The PDK used here is ASAP7 with modified .lib files: the timing, capacitance and power values were changed, while the .lef, .gds and wire RC files are unchanged. All results below are for the modified .lib, and differ from what the original PDK gives.

==> src/rtl/mips_run_controller_if.sv <==
// Host word-stream link of the Mini-MIPS run controller: a command/payload
// stream into the controller and a status/dump stream out of it.
interface mips_run_controller_if #(
    parameter int DATA_W = 32
) ();
    logic              s_valid;
    logic              s_ready;
    logic [DATA_W-1:0] s_data;
    logic              m_valid;
    logic              m_ready;
    logic [DATA_W-1:0] m_data;

    // Controller side
    modport slave (
        input  s_valid,
        input  s_data,
        input  m_ready,
        output s_ready,
        output m_valid,
        output m_data
    );

    // Host side
    modport master (
        output s_valid,
        output s_data,
        output m_ready,
        input  s_ready,
        input  m_valid,
        input  m_data
    );
endinterface

==> src/rtl/mips_run_controller.sv <==
// Host-side sequencer for the single-cycle Mini-MIPS core. Loads instruction
// and data memory while the core is held in reset, runs the core until done
// or timeout, then streams a status word and a data-memory dump to the host.
module mips_run_controller #(
    parameter int ADDR_W  = 11,
    parameter int DATA_W  = 32,
    parameter int TIMEOUT = 1000000
) (
    input  logic                 clk,
    input  logic                 rst,
    mips_run_controller_if.slave host_if,
    output logic                 o_cpu_rst,
    input  logic                 i_cpu_done,
    output logic [DATA_W-1:0]    o_instr,
    output logic [ADDR_W-1:0]    o_instr_addr,
    output logic                 o_ins_we,
    output logic [DATA_W-1:0]    o_data,
    output logic [ADDR_W-1:0]    o_data_addr,
    output logic                 o_data_we,
    input  logic [DATA_W-1:0]    i_mem_rdata,
    output logic                 o_busy,
    output logic                 o_err
);

    localparam int              CYC_W       = 31;
    localparam logic [CYC_W-1:0] LP_CYC_LAST = CYC_W'(TIMEOUT - 1);

    typedef enum logic [2:0] {
        ST_IDLE   = 3'd0,
        ST_LOAD   = 3'd1,
        ST_RUN    = 3'd2,
        ST_STATUS = 3'd3,
        ST_DUMP   = 3'd4
    } state_t;

    state_t              r_state;
    logic [ADDR_W-1:0]   r_addr;
    logic [ADDR_W-1:0]   r_remaining;
    logic                r_is_instr;
    logic [CYC_W-1:0]    r_cycles;
    logic                r_timeout;
    logic                r_err;
    logic                r_cpu_rst;
    logic [DATA_W-1:0]   r_instr;
    logic [ADDR_W-1:0]   r_instr_addr;
    logic                r_ins_we;
    logic [DATA_W-1:0]   r_data;
    logic [ADDR_W-1:0]   r_data_addr;
    logic                r_data_we;
    logic                r_s_ready;
    logic                r_m_valid;
    logic                r_busy;

    state_t              w_state_nxt;
    logic [ADDR_W-1:0]   w_addr_nxt;
    logic [ADDR_W-1:0]   w_remaining_nxt;
    logic                w_is_instr_nxt;
    logic [CYC_W-1:0]    w_cycles_nxt;
    logic                w_timeout_nxt;
    logic                w_err_nxt;
    logic                w_cpu_rst_nxt;
    logic [DATA_W-1:0]   w_instr_nxt;
    logic [ADDR_W-1:0]   w_instr_addr_nxt;
    logic                w_ins_we_nxt;
    logic [DATA_W-1:0]   w_data_nxt;
    logic [ADDR_W-1:0]   w_data_addr_nxt;
    logic                w_data_we_nxt;

    logic                w_s_fire;
    logic                w_m_fire;
    logic [1:0]          w_hdr_op;
    logic [ADDR_W-1:0]   w_hdr_base;
    logic [ADDR_W-1:0]   w_hdr_count;
    logic                w_unused_hdr;

    // Header fields: opcode [31:30], base [26:16], count [10:0]
    assign w_hdr_op     = host_if.s_data[31:30];
    assign w_hdr_base   = host_if.s_data[16 +: ADDR_W];
    assign w_hdr_count  = host_if.s_data[ADDR_W-1:0];
    assign w_unused_hdr = ^{host_if.s_data[29:16+ADDR_W], host_if.s_data[15:ADDR_W]};

    assign w_s_fire = r_s_ready && host_if.s_valid;
    assign w_m_fire = r_m_valid && host_if.m_ready;

    // Next-state and next-register logic for the whole sequencer
    always_comb begin
        w_state_nxt      = r_state;
        w_addr_nxt       = r_addr;
        w_remaining_nxt  = r_remaining;
        w_is_instr_nxt   = r_is_instr;
        w_cycles_nxt     = r_cycles;
        w_timeout_nxt    = r_timeout;
        w_err_nxt        = r_err;
        w_cpu_rst_nxt    = r_cpu_rst;
        w_instr_nxt      = r_instr;
        w_instr_addr_nxt = r_instr_addr;
        w_ins_we_nxt     = 1'b0;
        w_data_nxt       = r_data;
        w_data_addr_nxt  = r_data_addr;
        w_data_we_nxt    = 1'b0;

        case (r_state)
            ST_IDLE: begin
                if (w_s_fire) begin
                    case (w_hdr_op)
                        2'b01, 2'b10: begin
                            if (w_hdr_count != {ADDR_W{1'b0}}) begin
                                w_addr_nxt      = w_hdr_base;
                                w_remaining_nxt = w_hdr_count;
                                w_is_instr_nxt  = (w_hdr_op == 2'b01);
                                w_state_nxt     = ST_LOAD;
                            end else begin
                                w_state_nxt     = ST_IDLE;
                            end
                        end
                        2'b11: begin
                            w_addr_nxt      = w_hdr_base;
                            w_remaining_nxt = w_hdr_count;
                            w_cycles_nxt    = {CYC_W{1'b0}};
                            w_timeout_nxt   = 1'b0;
                            w_cpu_rst_nxt   = 1'b0;
                            w_state_nxt     = ST_RUN;
                        end
                        default: begin
                            // Illegal opcode: drop the word and flag it
                            w_err_nxt   = 1'b1;
                            w_state_nxt = ST_IDLE;
                        end
                    endcase
                end else begin
                    w_state_nxt = ST_IDLE;
                end
            end

            ST_LOAD: begin
                if (w_s_fire) begin
                    if (r_is_instr) begin
                        w_instr_nxt      = host_if.s_data;
                        w_instr_addr_nxt = r_addr;
                        w_ins_we_nxt     = 1'b1;
                    end else begin
                        w_data_nxt       = host_if.s_data;
                        w_data_addr_nxt  = r_addr;
                        w_data_we_nxt    = 1'b1;
                    end
                    // Address width gives the modulo-2048 wrap for free
                    w_addr_nxt      = r_addr + {{(ADDR_W-1){1'b0}}, 1'b1};
                    w_remaining_nxt = r_remaining - {{(ADDR_W-1){1'b0}}, 1'b1};
                    if (r_remaining == {{(ADDR_W-1){1'b0}}, 1'b1}) begin
                        w_state_nxt = ST_IDLE;
                    end else begin
                        w_state_nxt = ST_LOAD;
                    end
                end else begin
                    w_state_nxt = ST_LOAD;
                end
            end

            ST_RUN: begin
                // done has priority over a timeout landing on the same cycle
                if (i_cpu_done) begin
                    w_timeout_nxt = 1'b0;
                    w_state_nxt   = ST_STATUS;
                end else if (r_cycles == LP_CYC_LAST) begin
                    w_cycles_nxt  = r_cycles + {{(CYC_W-1){1'b0}}, 1'b1};
                    w_timeout_nxt = 1'b1;
                    w_err_nxt     = 1'b1;
                    w_cpu_rst_nxt = 1'b1;
                    w_state_nxt   = ST_STATUS;
                end else begin
                    w_cycles_nxt  = r_cycles + {{(CYC_W-1){1'b0}}, 1'b1};
                    w_state_nxt   = ST_RUN;
                end
            end

            ST_STATUS: begin
                if (w_m_fire) begin
                    if (r_timeout || (r_remaining == {ADDR_W{1'b0}})) begin
                        w_cpu_rst_nxt = 1'b1;
                        w_state_nxt   = ST_IDLE;
                    end else begin
                        w_data_addr_nxt = r_addr;
                        w_state_nxt     = ST_DUMP;
                    end
                end else begin
                    w_state_nxt = ST_STATUS;
                end
            end

            ST_DUMP: begin
                // data_addr only moves on a handshake, so m_data holds during stalls
                if (w_m_fire) begin
                    w_data_addr_nxt = r_data_addr + {{(ADDR_W-1){1'b0}}, 1'b1};
                    w_remaining_nxt = r_remaining - {{(ADDR_W-1){1'b0}}, 1'b1};
                    if (r_remaining == {{(ADDR_W-1){1'b0}}, 1'b1}) begin
                        w_cpu_rst_nxt = 1'b1;
                        w_state_nxt   = ST_IDLE;
                    end else begin
                        w_state_nxt   = ST_DUMP;
                    end
                end else begin
                    w_state_nxt = ST_DUMP;
                end
            end

            default: begin
                w_cpu_rst_nxt = 1'b1;
                w_state_nxt   = ST_IDLE;
            end
        endcase
    end

    // State and datapath registers with synchronous reset
    always_ff @(posedge clk) begin
        if (rst) begin
            r_state      <= ST_IDLE;
            r_addr       <= {ADDR_W{1'b0}};
            r_remaining  <= {ADDR_W{1'b0}};
            r_is_instr   <= 1'b0;
            r_cycles     <= {CYC_W{1'b0}};
            r_timeout    <= 1'b0;
            r_err        <= 1'b0;
            r_cpu_rst    <= 1'b1;
            r_instr      <= {DATA_W{1'b0}};
            r_instr_addr <= {ADDR_W{1'b0}};
            r_ins_we     <= 1'b0;
            r_data       <= {DATA_W{1'b0}};
            r_data_addr  <= {ADDR_W{1'b0}};
            r_data_we    <= 1'b0;
            r_s_ready    <= 1'b0;
            r_m_valid    <= 1'b0;
            r_busy       <= 1'b0;
        end else begin
            r_state      <= w_state_nxt;
            r_addr       <= w_addr_nxt;
            r_remaining  <= w_remaining_nxt;
            r_is_instr   <= w_is_instr_nxt;
            r_cycles     <= w_cycles_nxt;
            r_timeout    <= w_timeout_nxt;
            r_err        <= w_err_nxt;
            r_cpu_rst    <= w_cpu_rst_nxt;
            r_instr      <= w_instr_nxt;
            r_instr_addr <= w_instr_addr_nxt;
            r_ins_we     <= w_ins_we_nxt;
            r_data       <= w_data_nxt;
            r_data_addr  <= w_data_addr_nxt;
            r_data_we    <= w_data_we_nxt;
            r_s_ready    <= (w_state_nxt == ST_IDLE) || (w_state_nxt == ST_LOAD);
            r_m_valid    <= (w_state_nxt == ST_STATUS) || (w_state_nxt == ST_DUMP);
            r_busy       <= (w_state_nxt != ST_IDLE);
        end
    end

    assign host_if.s_ready = r_s_ready;
    assign host_if.m_valid = r_m_valid;
    // Dump words come straight from the core's asynchronous read port
    assign host_if.m_data  = (r_state == ST_DUMP) ? i_mem_rdata : {r_timeout, r_cycles};

    assign o_cpu_rst    = r_cpu_rst;
    assign o_instr      = r_instr;
    assign o_instr_addr = r_instr_addr;
    assign o_ins_we     = r_ins_we;
    assign o_data       = r_data;
    assign o_data_addr  = r_data_addr;
    assign o_data_we    = r_data_we;
    assign o_busy       = r_busy;
    assign o_err        = r_err;

endmodule

==> src/flat_wrapper.sv <==
// flat-port wrapper written by rule: the top's interface ports become plain ports
module mips_run_controller_flat 
#(
    parameter int ADDR_W  = 11,
    parameter int DATA_W  = 32,
    parameter int TIMEOUT = 1000000
)
  (clk, rst, o_cpu_rst, i_cpu_done, o_instr, o_instr_addr, o_ins_we, o_data, o_data_addr, o_data_we, i_mem_rdata, o_busy, o_err, host_if_s_valid, host_if_s_data, host_if_m_ready, host_if_s_ready, host_if_m_valid, host_if_m_data);
  mips_run_controller_if #(.DATA_W(DATA_W)) host_if_i ();
  input  logic clk;
  input  logic rst;
  output logic o_cpu_rst;
  input  logic i_cpu_done;
  output logic [DATA_W-1:0] o_instr;
  output logic [ADDR_W-1:0] o_instr_addr;
  output logic o_ins_we;
  output logic [DATA_W-1:0] o_data;
  output logic [ADDR_W-1:0] o_data_addr;
  output logic o_data_we;
  input  logic [DATA_W-1:0] i_mem_rdata;
  output logic o_busy;
  output logic o_err;
  input wire logic [$bits(host_if_i.s_valid)-1:0] host_if_s_valid;
  input wire logic [$bits(host_if_i.s_data)-1:0] host_if_s_data;
  input wire logic [$bits(host_if_i.m_ready)-1:0] host_if_m_ready;
  output wire logic [$bits(host_if_i.s_ready)-1:0] host_if_s_ready;
  output wire logic [$bits(host_if_i.m_valid)-1:0] host_if_m_valid;
  output wire logic [$bits(host_if_i.m_data)-1:0] host_if_m_data;
  assign host_if_i.s_valid = host_if_s_valid;
  assign host_if_i.s_data = host_if_s_data;
  assign host_if_i.m_ready = host_if_m_ready;
  assign host_if_s_ready = host_if_i.s_ready;
  assign host_if_m_valid = host_if_i.m_valid;
  assign host_if_m_data = host_if_i.m_data;
  mips_run_controller #(.ADDR_W(ADDR_W), .DATA_W(DATA_W), .TIMEOUT(TIMEOUT)) u_core (.clk(clk), .rst(rst), .host_if(host_if_i), .o_cpu_rst(o_cpu_rst), .i_cpu_done(i_cpu_done), .o_instr(o_instr), .o_instr_addr(o_instr_addr), .o_ins_we(o_ins_we), .o_data(o_data), .o_data_addr(o_data_addr), .o_data_we(o_data_we), .i_mem_rdata(i_mem_rdata), .o_busy(o_busy), .o_err(o_err));
endmodule
==> config.mk <==
export PLATFORM = asap7
export DESIGN_NAME = mips_run_controller_flat
export DESIGN_NICKNAME = d
export VERILOG_FILES = /design/src/rtl/mips_run_controller_if.sv /design/src/rtl/mips_run_controller.sv /design/src/flat_wrapper.sv
export SDC_FILE = /design/constraint.sdc
export NUM_CORES = 1
export LEC_CHECK = 0
export ABC_AREA = 1
export BUFFER_PORTS_ARGS = -buffer_cell BUFx3_ASAP7_75t_R
export CAP_MARGIN = 20
export CORE_ASPECT_RATIO = 2
export CORE_MARGIN = 1
export CORE_UTILIZATION = 43
export CORNER = TC
export CTS_BUF_LIST = BUFx2_ASAP7_75t_R
export CTS_CLUSTER_DIAMETER = 40
export CTS_CLUSTER_SIZE = 14
export DETAILED_ROUTE_END_ITERATION = 10
export PLACE_DENSITY_LB_ADDON = 0.12
export SLEW_MARGIN = 20
export SYNTH_ARGS = -nofsm -noshare
export SYNTH_HDL_FRONTEND = slang
export SYNTH_SLANG_ARGS = --single-unit
export TC_NLDM_LIB_FILES = /design/modified/asap7sc7p5t_AO_RVT_TT_nldm_211120.lib /design/modified/asap7sc7p5t_INVBUF_RVT_TT_nldm_220122.lib /design/modified/asap7sc7p5t_OA_RVT_TT_nldm_211120.lib /design/modified/asap7sc7p5t_SIMPLE_RVT_TT_nldm_211120.lib /design/modified/asap7sc7p5t_SEQ_RVT_TT_nldm_220123.lib
export TNS_END_PERCENT = 1
==> constraint.sdc <==
# times in ps, capacitances in fF
create_clock -name clk -period 300 [get_ports clk]
set_input_delay 60 -clock clk [delete_from_list [all_inputs] [get_ports clk]]
set_output_delay 60 -clock clk [all_outputs]
set_load 1 [all_outputs]
==> asap7_excerpts/config.mk <==
# Excerpt of asap7/config.mk
# The design's config.mk overrides what is set with ?=.
export DONT_USE_CELLS          = *x1p*_ASAP7* *xp*_ASAP7*
export DONT_USE_CELLS          += SDF* ICG*
export IO_PLACER_H             ?= M4
export IO_PLACER_V             ?= M5
export MIN_ROUTING_LAYER       ?= M2
export MIN_CLK_ROUTING_LAYER   ?= M4
export MAX_ROUTING_LAYER       ?= M7
==> asap7_excerpts/tech.lef <==
# Excerpt of asap7/lef/asap7_tech_1x_201209.lef
LAYER M1
  TYPE ROUTING ;
  DIRECTION VERTICAL ;
  PITCH 0.036 ;
  WIDTH 0.018 ;
END M1
LAYER M2
  TYPE ROUTING ;
  DIRECTION HORIZONTAL ;
  WIDTH 0.018 ;
  PITCH 0.045 0.036 ;
END M2
LAYER M3
  TYPE ROUTING ;
  DIRECTION VERTICAL ;
  PITCH 0.036 ;
  WIDTH 0.018 ;
END M3
LAYER M4
  TYPE ROUTING ;
  DIRECTION HORIZONTAL ;
  PITCH 0.048 ;
  WIDTH 0.024 ;
END M4
LAYER M5
  TYPE ROUTING ;
  DIRECTION VERTICAL ;
  PITCH 0.048 ;
  WIDTH 0.024 ;
END M5
LAYER M6
  TYPE ROUTING ;
  DIRECTION HORIZONTAL ;
  PITCH 0.064 ;
  WIDTH 0.032 ;
END M6
LAYER M7
  TYPE ROUTING ;
  DIRECTION VERTICAL ;
  PITCH 0.064 ;
  WIDTH 0.032 ;
  TYPE ROUTING ;
  DIRECTION VERTICAL ;
END M7
# Excerpt of asap7/lef/asap7sc7p5t_28_R_1x_220121a.lef
SITE asap7sc7p5t
  CLASS CORE ;
  SIZE 0.054 BY 0.270 ;
END asap7sc7p5t
==> asap7_excerpts/setRC.tcl <==
# Excerpt of asap7/setRC.tcl
# Resistance in kohm and capacitance in fF, per um of wire. Final timing uses extracted values instead.
set_layer_rc -layer M2 -resistance 4.62311E-02 -capacitance 1.84542E-01
set_layer_rc -layer M3 -resistance 3.63251E-02 -capacitance 1.53955E-01
set_layer_rc -layer M4 -resistance 2.03083E-02 -capacitance 1.89434E-01
set_layer_rc -layer M5 -resistance 1.93005E-02 -capacitance 1.71593E-01
set_layer_rc -layer M6 -resistance 1.18619E-02 -capacitance 1.76146E-01
set_layer_rc -layer M7 -resistance 1.25311E-02 -capacitance 1.47030E-01
set_wire_rc -signal -resistance 3.23151E-02 -capacitance 1.73323E-01
set_wire_rc -clock -resistance 5.13971E-02 -capacitance 1.44549E-01
==> asap7_excerpts/modified/cells.lib <==
/* Modified .lib (not the original ASAP7 values) */
/* Excerpt of the modified library that the flow read. It holds, for a selection of cell families,
   the type with the most total area after synthesis of the first run. It also covers part of the
   worst setup path after synthesis of the first run. Delay tables are given for some arcs of that
   path, cut to the rows and columns near its slews and loads. Where several tables fit an arc's
   edges, the slowest sets its delay; tables that set no delay on this path are left out. The other
   tables are samples, cut to their first index points. Units and nominal conditions, the same in
   each file, are given once. Everything else is left out. */
/* /design/modified/asap7sc7p5t_AO_RVT_TT_nldm_211120.lib (modified) */
library (asap7sc7p5t_AO_RVT_TT_nldm_211120) {
  delay_model : table_lookup;
  capacitive_load_unit (1,ff);
  leakage_power_unit : "1pW";
  time_unit : "1ps";
  voltage_unit : "1V";
  nom_voltage : 0.7;
  lu_table_template (delay_template_7x7_x1) {
    variable_1 : input_net_transition;
    variable_2 : total_output_net_capacitance;
  }
  cell (AO21x1_ASAP7_75t_R) {
    area : 0.08748;
    leakage_power () {
      value : 59.4532;
    }
    pin (Y) {
      direction : output;
      function : "(A1 * A2) + (B)";
      timing () {
        related_pin : "B";
        timing_sense : positive_unate;
        timing_type : combinational;
        when : "(!A1 * A2)";
        cell_fall (delay_template_7x7_x1) {
          index_1 ("10, 20, 40");
          index_2 ("0.72, 1.44");
          values ( \
            "25.1466, 28.6253", \
            "28.0638, 31.5194", \
            "32.9935, 36.5656" \
          );
        }
      }
    }
    pin (A1) {
      direction : input;
      capacitance : 0.550465;
    }
    pin (A2) {
      direction : input;
      capacitance : 0.56432;
    }
    pin (B) {
      direction : input;
      capacitance : 0.56503;
    }
  }
}
/* /design/modified/asap7sc7p5t_INVBUF_RVT_TT_nldm_220122.lib (modified) */
library (asap7sc7p5t_INVBUF_RVT_TT_nldm_211120) {
  lu_table_template (delay_template_7x7_x1) {
    variable_1 : input_net_transition;
    variable_2 : total_output_net_capacitance;
  }
  cell (BUFx2_ASAP7_75t_R) {
    area : 0.0729;
    leakage_power () {
      value : 115.962;
    }
    pin (Y) {
      direction : output;
      function : "A";
      timing () {
        related_pin : "A";
        timing_sense : positive_unate;
        timing_type : combinational;
        cell_rise (delay_template_7x7_x1) {
          index_1 ("10, 20, 40");
          index_2 ("2.88, 5.76, 11.52");
          values ( \
            "16.223, 20.7181, 29.1185", \
            "18.6259, 23.0206, 31.4191", \
            "22.6592, 27.0997, 35.5341" \
          );
        }
      }
    }
    pin (A) {
      direction : input;
      capacitance : 0.614421;
    }
  }
  cell (INVx1_ASAP7_75t_R) {
    area : 0.04374;
    leakage_power () {
      value : 31.2069;
    }
    pin (Y) {
      direction : output;
      function : "!A";
      timing () {
        related_pin : "A";
        timing_sense : negative_unate;
        timing_type : combinational;
        cell_rise (delay_template_7x7_x1) {
          index_1 ("10, 20, 40, 80");
          index_2 ("1.44, 2.88");
          values ( \
            "12.0805, 18.0054", \
            "15.8793, 22.0112", \
            "21.5265, 29.3655", \
            "29.2482, 40.2903" \
          );
        }
      }
    }
    pin (A) {
      direction : input;
      capacitance : 0.564134;
    }
  }
}
/* /design/modified/asap7sc7p5t_OA_RVT_TT_nldm_211120.lib (modified) */
library (asap7sc7p5t_OA_RVT_TT_nldm_211120) {
  lu_table_template (delay_template_7x7_x1) {
    variable_1 : input_net_transition;
    variable_2 : total_output_net_capacitance;
  }
  cell (OA211x2_ASAP7_75t_R) {
    area : 0.11664;
    leakage_power () {
      value : 96.6521;
    }
    pin (Y) {
      direction : output;
      function : "(A1 * B * C) + (A2 * B * C)";
      timing () {
        related_pin : "A1";
        timing_sense : positive_unate;
        timing_type : combinational;
        cell_rise (delay_template_7x7_x1) {
          index_1 ("5, 10, 20");
          index_2 ("1.44, 2.88, 5.76");
          values ( \
            "18.4949, 21.4383, 26.3526", \
            "19.4855, 22.4326, 27.341", \
            "21.6615, 24.5979, 29.4918" \
          );
        }
      }
    }
    pin (A1) {
      direction : input;
      capacitance : 0.414878;
    }
    pin (A2) {
      direction : input;
      capacitance : 0.439372;
    }
    pin (B) {
      direction : input;
      capacitance : 0.33474;
    }
    pin (C) {
      direction : input;
      capacitance : 0.343786;
    }
  }
}
/* /design/modified/asap7sc7p5t_SIMPLE_RVT_TT_nldm_211120.lib (modified) */
library (asap7sc7p5t_SIMPLE_RVT_TT_nldm_211120) {
  lu_table_template (delay_template_7x7_x1) {
    variable_1 : input_net_transition;
    variable_2 : total_output_net_capacitance;
  }
  power_lut_template (power_template_7x7_x1) {
    variable_1 : input_transition_time;
    variable_2 : total_output_net_capacitance;
  }
  cell (AND2x2_ASAP7_75t_R) {
    area : 0.08748;
    leakage_power () {
      value : 80.8844;
    }
    pin (Y) {
      direction : output;
      function : "(A * B)";
    }
    pin (A) {
      direction : input;
      capacitance : 0.550992;
    }
    pin (B) {
      direction : input;
      capacitance : 0.600007;
    }
  }
  cell (AND3x1_ASAP7_75t_R) {
    area : 0.08748;
    pin (Y) {
      direction : output;
      function : "(A * B * C)";
      timing () {
        related_pin : "A";
        timing_sense : positive_unate;
        timing_type : combinational;
        cell_rise (delay_template_7x7_x1) {
          index_1 ("20, 40, 80");
          index_2 ("2.88, 5.76, 11.52");
          values ( \
            "25.3694, 33.6411, 49.6631", \
            "28.9159, 37.2023, 53.198", \
            "33.5711, 42.0224, 58.2296" \
          );
        }
      }
    }
    pin (A) {
      direction : input;
      capacitance : 0.672321;
    }
    pin (B) {
      direction : input;
      capacitance : 0.630437;
    }
    pin (C) {
      direction : input;
      capacitance : 0.629611;
    }
  }
  cell (NAND2x1_ASAP7_75t_R) {
    area : 0.08748;
    leakage_power () {
      value : 42.8807;
    }
    pin (Y) {
      direction : output;
      function : "(!A) + (!B)";
      timing () {
        related_pin : "A";
        timing_sense : negative_unate;
        timing_type : combinational;
        cell_rise (delay_template_7x7_x1) {
          index_1 ("5, 10, 20");
          index_2 ("0.72, 1.44");
          values ( \
            "6.64134, 8.53843", \
            "7.7392, 9.69856", \
            "10.0804, 12.0029" \
          );
        }
      }
      internal_power () {
        related_pin : "B";
        rise_power (power_template_7x7_x1) {
          index_1 ("5, 10");
          index_2 ("0.72, 1.44");
          values ( \
            "0.333499, 0.346766", \
            "0.320379, 0.330773" \
          );
        }
      }
    }
    pin (A) {
      direction : input;
      capacitance : 0.940674;
    }
    pin (B) {
      direction : input;
      capacitance : 0.940814;
    }
  }
  cell (NOR2x1_ASAP7_75t_R) {
    area : 0.08748;
    leakage_power () {
      value : 44.3139;
    }
    pin (Y) {
      direction : output;
      function : "(!A * !B)";
      timing () {
        related_pin : "B";
        timing_sense : negative_unate;
        timing_type : combinational;
        cell_fall (delay_template_7x7_x1) {
          index_1 ("20, 40");
          index_2 ("0.72, 1.44");
          values ( \
            "7.71019, 9.79051", \
            "10.0837, 12.9191" \
          );
        }
      }
      internal_power () {
        related_pin : "B";
        rise_power (power_template_7x7_x1) {
          index_1 ("5, 10, 20");
          index_2 ("0.72, 1.44");
          values ( \
            "0.369491, 0.376733", \
            "0.357777, 0.368919", \
            "0.349734, 0.355671" \
          );
        }
      }
    }
    pin (A) {
      direction : input;
      capacitance : 0.941278;
    }
    pin (B) {
      direction : input;
      capacitance : 0.956149;
    }
  }
  cell (OR4x1_ASAP7_75t_R) {
    area : 0.10206;
    leakage_power () {
      value : 65.7319;
    }
    pin (Y) {
      direction : output;
      function : "(A) + (B) + (C) + (D)";
      timing () {
        related_pin : "A";
        timing_sense : positive_unate;
        timing_type : combinational;
        cell_rise (delay_template_7x7_x1) {
          index_1 ("5, 10, 20");
          index_2 ("0.72, 1.44, 2.88");
          values ( \
            "14.3063, 17.5559, 23.7283", \
            "16.1029, 19.3372, 25.5153", \
            "19.1927, 22.4289, 28.615" \
          );
        }
      }
    }
    pin (A) {
      direction : input;
      capacitance : 0.57829;
    }
    pin (B) {
      direction : input;
      capacitance : 0.535299;
    }
    pin (C) {
      direction : input;
      capacitance : 0.531344;
    }
    pin (D) {
      direction : input;
      capacitance : 0.550215;
    }
  }
  cell (XOR2x2_ASAP7_75t_R) {
    area : 0.16038;
    leakage_power () {
      value : 201.008;
    }
    pin (Y) {
      direction : output;
      function : "(A * !B) + (!A * B)";
      timing () {
        related_pin : "A";
        timing_sense : positive_unate;
        timing_type : combinational;
        when : "!B";
        cell_rise (delay_template_7x7_x1) {
          index_1 ("5, 10");
          index_2 ("1.44, 2.88, 5.76");
          values ( \
            "15.9022, 18.5991, 23.2212", \
            "16.7349, 19.43, 24.052" \
          );
        }
      }
    }
    pin (A) {
      direction : input;
      capacitance : 0.948462;
    }
    pin (B) {
      direction : input;
      capacitance : 1.00119;
    }
  }
}
/* /design/modified/asap7sc7p5t_SEQ_RVT_TT_nldm_220123.lib (modified) */
library (asap7sc7p5t_SEQ_RVT_TT_nldm_220123) {
  lu_table_template (delay_template_7x7) {
    variable_1 : input_net_transition;
    variable_2 : total_output_net_capacitance;
  }
  power_lut_template (passive_power_template_7x1) {
    variable_1 : input_transition_time;
  }
  cell (DFFHQNx1_ASAP7_75t_R) {
    area : 0.2916;
    leakage_power () {
      value : 112.571;
    }
    pin (QN) {
      direction : output;
      function : "IQN";
      timing () {
        related_pin : "CLK";
        timing_sense : non_unate;
        timing_type : rising_edge;
        cell_fall (delay_template_7x7) {
          index_1 ("5, 10, 20");
          index_2 ("1.44, 2.88, 5.76");
          values ( \
            "59.236, 68.9655, 83.5043", \
            "61.2688, 70.9992, 85.5385", \
            "65.0981, 74.8265, 89.3694" \
          );
        }
      }
    }
    pin (CLK) {
      direction : input;
      capacitance : 0.450999;
      internal_power () {
        when : "(!D * !QN)";
        fall_power (passive_power_template_7x1) {
          index_1 ("5, 10");
          values ( \
            "0.929616, 0.924056" \
          );
        }
      }
    }
    pin (D) {
      direction : input;
      capacitance : 0.530881;
    }
    ff (IQN,IQNN) {
      clocked_on : "CLK";
      next_state : "!D";
    }
  }
}
Results with the modified .lib:
Cells and area after synthesis of the first run, for the excerpt's cell types:

Cells by type
* DFFHQNx1: number 151, area of all instances 44.032 sq um
* NAND2x1: number 161, area of all instances 14.084 sq um
* NOR2x1: number 150, area of all instances 13.122 sq um
* OA211x2: number 79, area of all instances 9.215 sq um
* INVx1: number 173, area of all instances 7.567 sq um
* BUFx2: number 82, area of all instances 5.978 sq um
* AND2x2: number 48, area of all instances 4.199 sq um
* AO21x1: number 43, area of all instances 3.762 sq um
* AND3x1: number 39, area of all instances 3.412 sq um
* OR4x1: number 16, area of all instances 1.633 sq um
* XOR2x2: number 6, area of all instances 0.962 sq um
* other types (18): number 241, area of all instances 28.358 sq um
* all cells: number 1189, area of all instances 136.323 sq um

Worst setup path after synthesis of the first run, arc by arc:

OpenSTA, ideal clock, no wires.

* kind: reg-to-output
* launch clock arrival: 0.0 ps

Arcs
* DFFHQNx1: pins CLK to QN, edge in and out rise to fall, slew at the input 0.0 ps, fanout 3, load 2.61 fF, arc delay 65.1 ps, output arrival 65.1 ps
* INVx1: pins A to Y, edge in and out fall to rise, slew at the input 38.7 ps, fanout 2, load 1.63 fF, arc delay 22.2 ps, output arrival 87.3 ps
* AND3x1: pins A to Y, edge in and out rise to rise, slew at the input 25.5 ps, fanout 4, load 3.47 fF, arc delay 28.0 ps, output arrival 115.3 ps
* BUFx3: pins A to Y, edge in and out rise to rise, slew at the input 25.5 ps, fanout 10, load 7.75 fF, arc delay 22.7 ps, output arrival 138.0 ps
* BUFx2: pins A to Y, edge in and out rise to rise, slew at the input 19.7 ps, fanout 10, load 9.56 fF, arc delay 28.5 ps, output arrival 166.5 ps
* NOR2x1: pins B to Y, edge in and out rise to fall, slew at the input 33.1 ps, fanout 1, load 0.57 fF, arc delay 8.7 ps, output arrival 175.2 ps
* AO21x1: pins B to Y, edge in and out fall to fall, slew at the input 13.7 ps, fanout 1, load 1.00 fF, arc delay 27.6 ps, output arrival 202.8 ps

* data arrival time: 202.8 ps
* data required time: 240.0 ps
* slack: 37.2 ps

Results with the modified .lib:
==> impl_metrics.json, run 1 <==
{
  "htreeDepth": 4,
  "p_leak_nw": 96.9,
  "numCtsBuffers": 17,
  "total_power_mw": 2.01,
  "combPwrFrac_pct": 26.7,
  "crit_chain": "INVx2, AND3x4, BUFx12f, NOR2x1, AO21x1, BUFx3",
  "syn_to_final_growth_pct": 15.2,
  "syn-num-nets": 1258,
  "routabilityCongestion": 0.552,
  "cts_tree": "built",
  "slew_viol_final": 0,
  "io_pins": 194,
  "drc": 0,
  "critical_path.top_delay_family": "flip-flops",
  "critPathMaxFanout": 30,
  "syn_area_sq_um": 136,
  "wl_m2_um": 1080,
  "port_buffers": 193,
  "synth_cell_types": 29,
  "yosysSeqAreaShare_pct": 32.3,
  "path_class": "register to output port",
  "fill_cells": 1747,
  "ir_drop_uv": 3630,
  "grt_pass1_wl_um": 4770,
  "grt_pass1_vias": 9166,
  "clkSlewWorstSetupHoldPaths_ps": 32,
  "final_area_sq_um": 157,
  "end_kind": "output port",
  "placed_area_sq_um": 150,
  "p_clk_share_pct": 19.2,
  "grt_max_degree": 110,
  "cts_max_path_buffers": 2,
  "wl_m4_um": 236,
  "wire_per_inst_um": 2.02,
  "internal_power_mw": 1.50,
  "status": "finished, violations left",
  "tightest_slew_ps": 157,
  "fin_setup_tns_ps": -607,
  "r2r_slack_ps": 8,
  "vias": 9558,
  "wl_um": 3090,
  "dp_slack_ps": 14.0,
  "viasPerCell": 6.26,
  "cts-root-buf": "BUFx2",
  "layout_setup_ws_ps": -24.3,
  "synth_cells": 1189,
  "pwr_density_cell_mw_per_mm2": 12800,
  "die_w_um": 14.6,
  "dieArea_sq_um": 397,
  "fin_crit_ps": 324,
  "rsz0062_at_grt": "yes",
  "violations": "setup timing",
  "seqPwrFrac_pct": 54.2,
  "rows": 92,
  "hold_viol_final": 0,
  "gr-total-overflow": 0,
  "clock_latency_ps": 68,
  "ys_warn_count": 1,
  "diodes": 0,
  "track_usage_pct": 9.58,
  "required_ps": 240,
  "swShare_pct": 25.5,
  "drv_cap": 0,
  "hold_ws_ps": 12.4,
  "max-slew-margin-rel_pct": 50.9,
  "fin_nets": 1398,
  "syn_area_per_cell_sq_um": 0.115,
  "die_h_um": 27.2,
  "setup-violations-final": 32,
  "fin_crit_sh_pct": 108,
  "clock_sinks": 151,
  "hp-class": "primary input to register",
  "clock_skew_ps": 6.34,
  "crit_slowest_cell": "DFFHQNx1",
  "core_sq_um": 311,
  "ys_async_sr_fraction_pct": 0,
  "wl_m3_um": 1710,
  "first_iter_violations": 200,
  "arrival_ps": 264,
  "fmax_mhz": 3080,
  "hpwl_um": 2380,
  "synth_ff_type": "DFFHQNx1",
  "slowest_delay_ps": 73,
  "power.switching_mw": 0.514,
  "layout-drive-gt1-share_pct": 35.8,
  "synth-seq-cells": 151,
  "worstPathBufferInverterCount": 3,
  "firstDrtPassIters": 7,
  "start_util_pct": 43.8,
  "crit_path_start_kind": "register",
  "antenna_left": 0
}
[power by group through the flow]
stage	sequential [mW]	combinational, mW	clock [mW]
5_1_grt	1.09	0.560	0.413
3_5_place_dp	1.14	0.522	0
6_report	1.09	0.537	0.386
2_1_floorplan	1.13	0.428	0
3_3_place_gp	1.14	0.521	0
4_1_cts	1.09	0.536	0.395
[worst paths after layout]
| check | from | end | cells after the start |
|---|---|---|---|
| setup / recovery | u_core.r_state[2]$_SDFF_PP0_ | host_if_m_data[2] | 6 |
| hold / removal | host_if_m_ready | u_core.host_if.s_ready$_SDFF_PP0_ | 4 |
| setup reg to reg | u_core.r_state[2]$_SDFF_PP0_ | u_core.o_data[5]$_SDFFE_PP0P_ | 9 |
| hold reg to reg | u_core.o_err$_SDFFE_PP0P_ | u_core.o_err$_SDFFE_PP0P_ | 2 |
[cell families after synthesis]
kind of cell    synth area share, %
compound gates                 18.5
flops                          32.3
xor+xnor                      0.941
buf+inv                        14.0
simple gates                   34.2
[final cells by class]
cell class | instances | area (sq um) | area share, %
clock buffers | 17 | 1.24 | 0.789
clock inverters | 15 | 2.14 | 1.37
inverters | 183 | 8.25 | 5.26
multi-input cells | 722 | 73.4 | 46.8
flip-flops and latches | 151 | 44.0 | 28.0
well taps | 184 | 5.37 | 3.42
repair buffers | 254 | 22.5 | 14.3
[metal layers]
| layer | global-route usage, % | part of all wire [%] |
|---|---|---|
| M6 | 0 | 0 |
| M5 | 2.23 | 2.0 |
| M3 | 22.2 | 55 |
| M2 | 18.3 | 35 |
| M4 | 3.31 | 7.6 |
| M7 | 0 | 0 |
[sequential cells by signal (all words and copies together) (netlist names)]
signal	cells
u_core.r_remaining	11
u_core.o_ins_we	1
u_core.r_timeout	1
u_core.host_if.m_valid	1
u_core.o_busy	1
u_core.r_addr	11
u_core.o_cpu_rst	1
u_core.r_state	3
u_core.o_data_addr	11
u_core.o_data	32
u_core.r_cycles	31
u_core.o_instr	32
u_core.o_err	1
u_core.host_if.s_ready	1
u_core.o_data_we	1
u_core.r_is_instr	1
u_core.o_instr_addr	11
[worst min-delay path: stages]
cell	delay (ps)
BUFx3	9
NAND2x1	11
OAI21x1	13
NOR3x1	7
[stage by stage]
stage | util (%) | instances
6_report | 50.4 | 1526
4_1_cts | 50.1 | 1515
3_5_place_dp | 48.2 | 1455
2_1_floorplan | - | 1189
3_3_place_gp | 48.2 | 1455
5_1_grt | 50.4 | 1526
[synth_stat cells (3+ instances only)]
cell type | count | area, sq um
NAND3x1 | 24 | 3.85
AND3x1 | 39 | 3.41
NOR2x2 | 4 | 0.583
AND2x2 | 48 | 4.20
DFFHQNx1 | 151 | 44.0
OR2x2 | 3 | 0.262
INVx1 | 173 | 7.57
OAI22x1 | 6 | 0.875
OAI21x1 | 57 | 6.65
NAND2x1 | 161 | 14.1
OR4x1 | 16 | 1.63
XOR2x2 | 6 | 0.962
BUFx2 | 82 | 5.98
AND4x1 | 10 | 1.02
BUFx3 | 44 | 3.85
NOR3x1 | 23 | 3.69
NOR2x1 | 150 | 13.1
NAND2x2 | 4 | 0.583
OA211x2 | 79 | 9.21
OA21x2 | 34 | 3.47
AO21x1 | 43 | 3.76
BUFx6f | 7 | 1.02
INVx2 | 6 | 0.350
AOI21x1 | 11 | 1.28
[timing repair]
action                                 CTS  global route
cloned                                   0             0
hold buffers                            24             9
setup buffers                            4             2
endpoints found under the hold margin   24             9
resized for setup                        7             4
setup endpoints to repair               32            32
[cell usage in the layout, fill, tap and decap left out, types with 8 or more instances in the layout]
cell type / instances
AND2x2: 48
AND3x1: 38
AND4x1: 10
AO21x1: 43
AOI21x1: 11
BUFx2: 50
BUFx3: 213
DFFHQNx1: 151
INVx1: 172
INVx2: 8
NAND2x1: 161
NAND3x1: 24
NOR2x1: 148
NOR3x1: 23
OA211x2: 79
OA21x2: 34
OAI21x1: 57
OR4x1: 16
Power figures use the tool's default switching activity.
==> run 2: changes to the inputs <==
CTS_BUF_LIST = BUFx16f_ASAP7_75t_R   (was BUFx2_ASAP7_75t_R)
Results with the modified .lib:
==> impl_metrics.json, run 2 (same netlist as run 1, synthesis figures left out) <==
{
  "wire_per_inst_um": 2.05,
  "critPathMaxFanout": 30,
  "clkSlewWorstSetupHoldPaths_ps": 9,
  "power.switching_mw": 0.567,
  "pwr_density_cell_mw_per_mm2": 17700,
  "final_area_sq_um": 159,
  "syn_to_final_growth_pct": 16.9,
  "wl_m4_um": 233,
  "cts_tree": "built",
  "layout_setup_ws_ps": 1.29,
  "seqPwrFrac_pct": 39.6,
  "port_buffers": 193,
  "hold_start": "host_if_s_data[28]",
  "vias": 9448,
  "rows": 92,
  "p_clk_share_pct": 41.8,
  "cts-root-buf": "BUFx16f",
  "p_leak_nw": 102,
  "numCtsBuffers": 17,
  "antenna_left": 0,
  "r2r_slack_ps": 2,
  "drv_cap": 0,
  "crit_path_start_kind": "register",
  "hpwl_um": 2380,
  "grt_pass1_vias": 9076,
  "diodes": 0,
  "swShare_pct": 20.1,
  "grt_max_degree": 110,
  "gr-total-overflow": 0,
  "cts_max_path_buffers": 2,
  "gr-usage-m4_pct": 3.35,
  "layout-drive-gt1-share_pct": 34.1,
  "firstDrtPassIters": 4,
  "hold_ws_ps": 30.6,
  "combPwrFrac_pct": 18.6,
  "globalRoutem3Util_pct": 22.1,
  "path_class": "register to output port",
  "start_util_pct": 43.8,
  "setup-violations-final": 0,
  "hp-class": "primary input to register",
  "first_iter_violations": 194,
  "routabilityCongestion": 0.552,
  "rsz0062_at_grt": "yes",
  "status": "finished clean",
  "placed_area_sq_um": 150,
  "final_cell_mix": "BUFx3 (213), INVx1 (173), NAND2x1 (161)",
  "max-slew-margin-rel_pct": 61.4,
  "core_sq_um": 311,
  "ir_drop_uv": 7730,
  "clock_sinks": 151,
  "htreeDepth": 4,
  "wl_m3_um": 1700,
  "grtUsagem2_pct": 18.1,
  "slew_viol_final": 0,
  "hold_buffers": 0,
  "arrival_ps": 239,
  "clock_latency_ps": 48,
  "fmax_mhz": 3350,
  "clock_skew_ps": 6.62,
  "wl_m2_um": 1070,
  "fin_crit_sh_pct": 99.6,
  "tightest_slew_ps": 124,
  "fin_crit_ps": 299,
  "die_w_um": 14.6,
  "drc": 0,
  "die_h_um": 27.2,
  "fin_nets": 1364,
  "track_usage_pct": 9.52,
  "wl_um": 3060,
  "dieArea_sq_um": 397,
  "dp_slack_ps": 14.0,
  "grt-busiest-layer": "M3",
  "grt_pass1_wl_um": 4730,
  "hold_viol_final": 0,
  "required_ps": 240,
  "io_pins": 194,
  "final_common_cell": "BUFx3",
  "r2r_start": "u_core.r_state[2]$_SDFF_PP0_",
  "viasPerCell": 6.33,
  "final_util_pct": 51.2,
  "internal_power_mw": 2.25,
  "crit_start": "u_core.r_state[2]$_SDFF_PP0_",
  "end_kind": "output port"
}
==> run 2: cell count changes in the layout (fill, tap and decap cells not counted) <==
cell	change
BUFx10	+1
BUFx12f	-2
BUFx16f	+21
BUFx2	-50
BUFx4f	-1
BUFx6f	+1
INVx1	+1
INVx2	-1
INVx5	-4
==> run 2: repair_timing <==
action / CTS / global route
resized for setup: 1 / 5
endpoints found under the setup margin: 32 / 32
setup buffers: 4 / 1
pin swaps: 0 / 0
==> run 2: path summary, 6_finish.rpt <==
check,end,cells after the start
worst max-delay path,host_if_m_data[2],6
worst min-delay path,u_core.o_data[28]$_SDFFE_PP0P_,2
worst max register to register,u_core.o_data[26]$_SDFFE_PP0P_,9
worst min register to register,u_core.o_data_addr[3]$_SDFFE_PP0P_,1
==> run 2: worst max-delay path, cell delays in order (launching register included) <==
cell,delay [ps]
DFFHQNx1,61
INVx1,22
AND3x4,24
BUFx10,18
NOR2x1,12
AO21x1,26
BUFx3,14
==> run 2: routing by layer <==
layer	vias up	share of wire [%]
M1	3928	-
M2	5056	35
M3	396	55
M4	68	7.6
M5	0	2.1
M6	0	0
M7	-	0
==> run 2: power groups by stage <==
stage	registers, mW	logic, mW	clock network [mW]
after global placement	1.14	0.521	0
final	1.12	0.524	1.18
after CTS	1.12	0.527	1.19
after global routing	1.12	0.547	1.20
after floorplan	1.13	0.428	0
after detailed placement	1.14	0.522	0
==> run 2: final cells by class <==
cell class / count / area (sq um)
multi-input cells: 722 / 73.4
clock inverters: 11 / 1.74
well taps: 184 / 5.37
clock buffers: 21 / 6.74
fillers: 1727 / 152
inverters: 183 / 8.24
repair buffers: 220 / 19.8
flip-flops and latches: 151 / 44.0
==> run 2: stage by stage <==
step | cells | setup TNS, ps | total power, mW
after floorplan | 1189 | 0 | 1.56
after global placement | 1455 | 0 | 1.66
after detailed placement | 1455 | 0 | 1.66
after CTS | 1491 | 0 | 2.83
after global routing | 1492 | -33.0 | 2.87
final | 1492 | 0 | 2.82
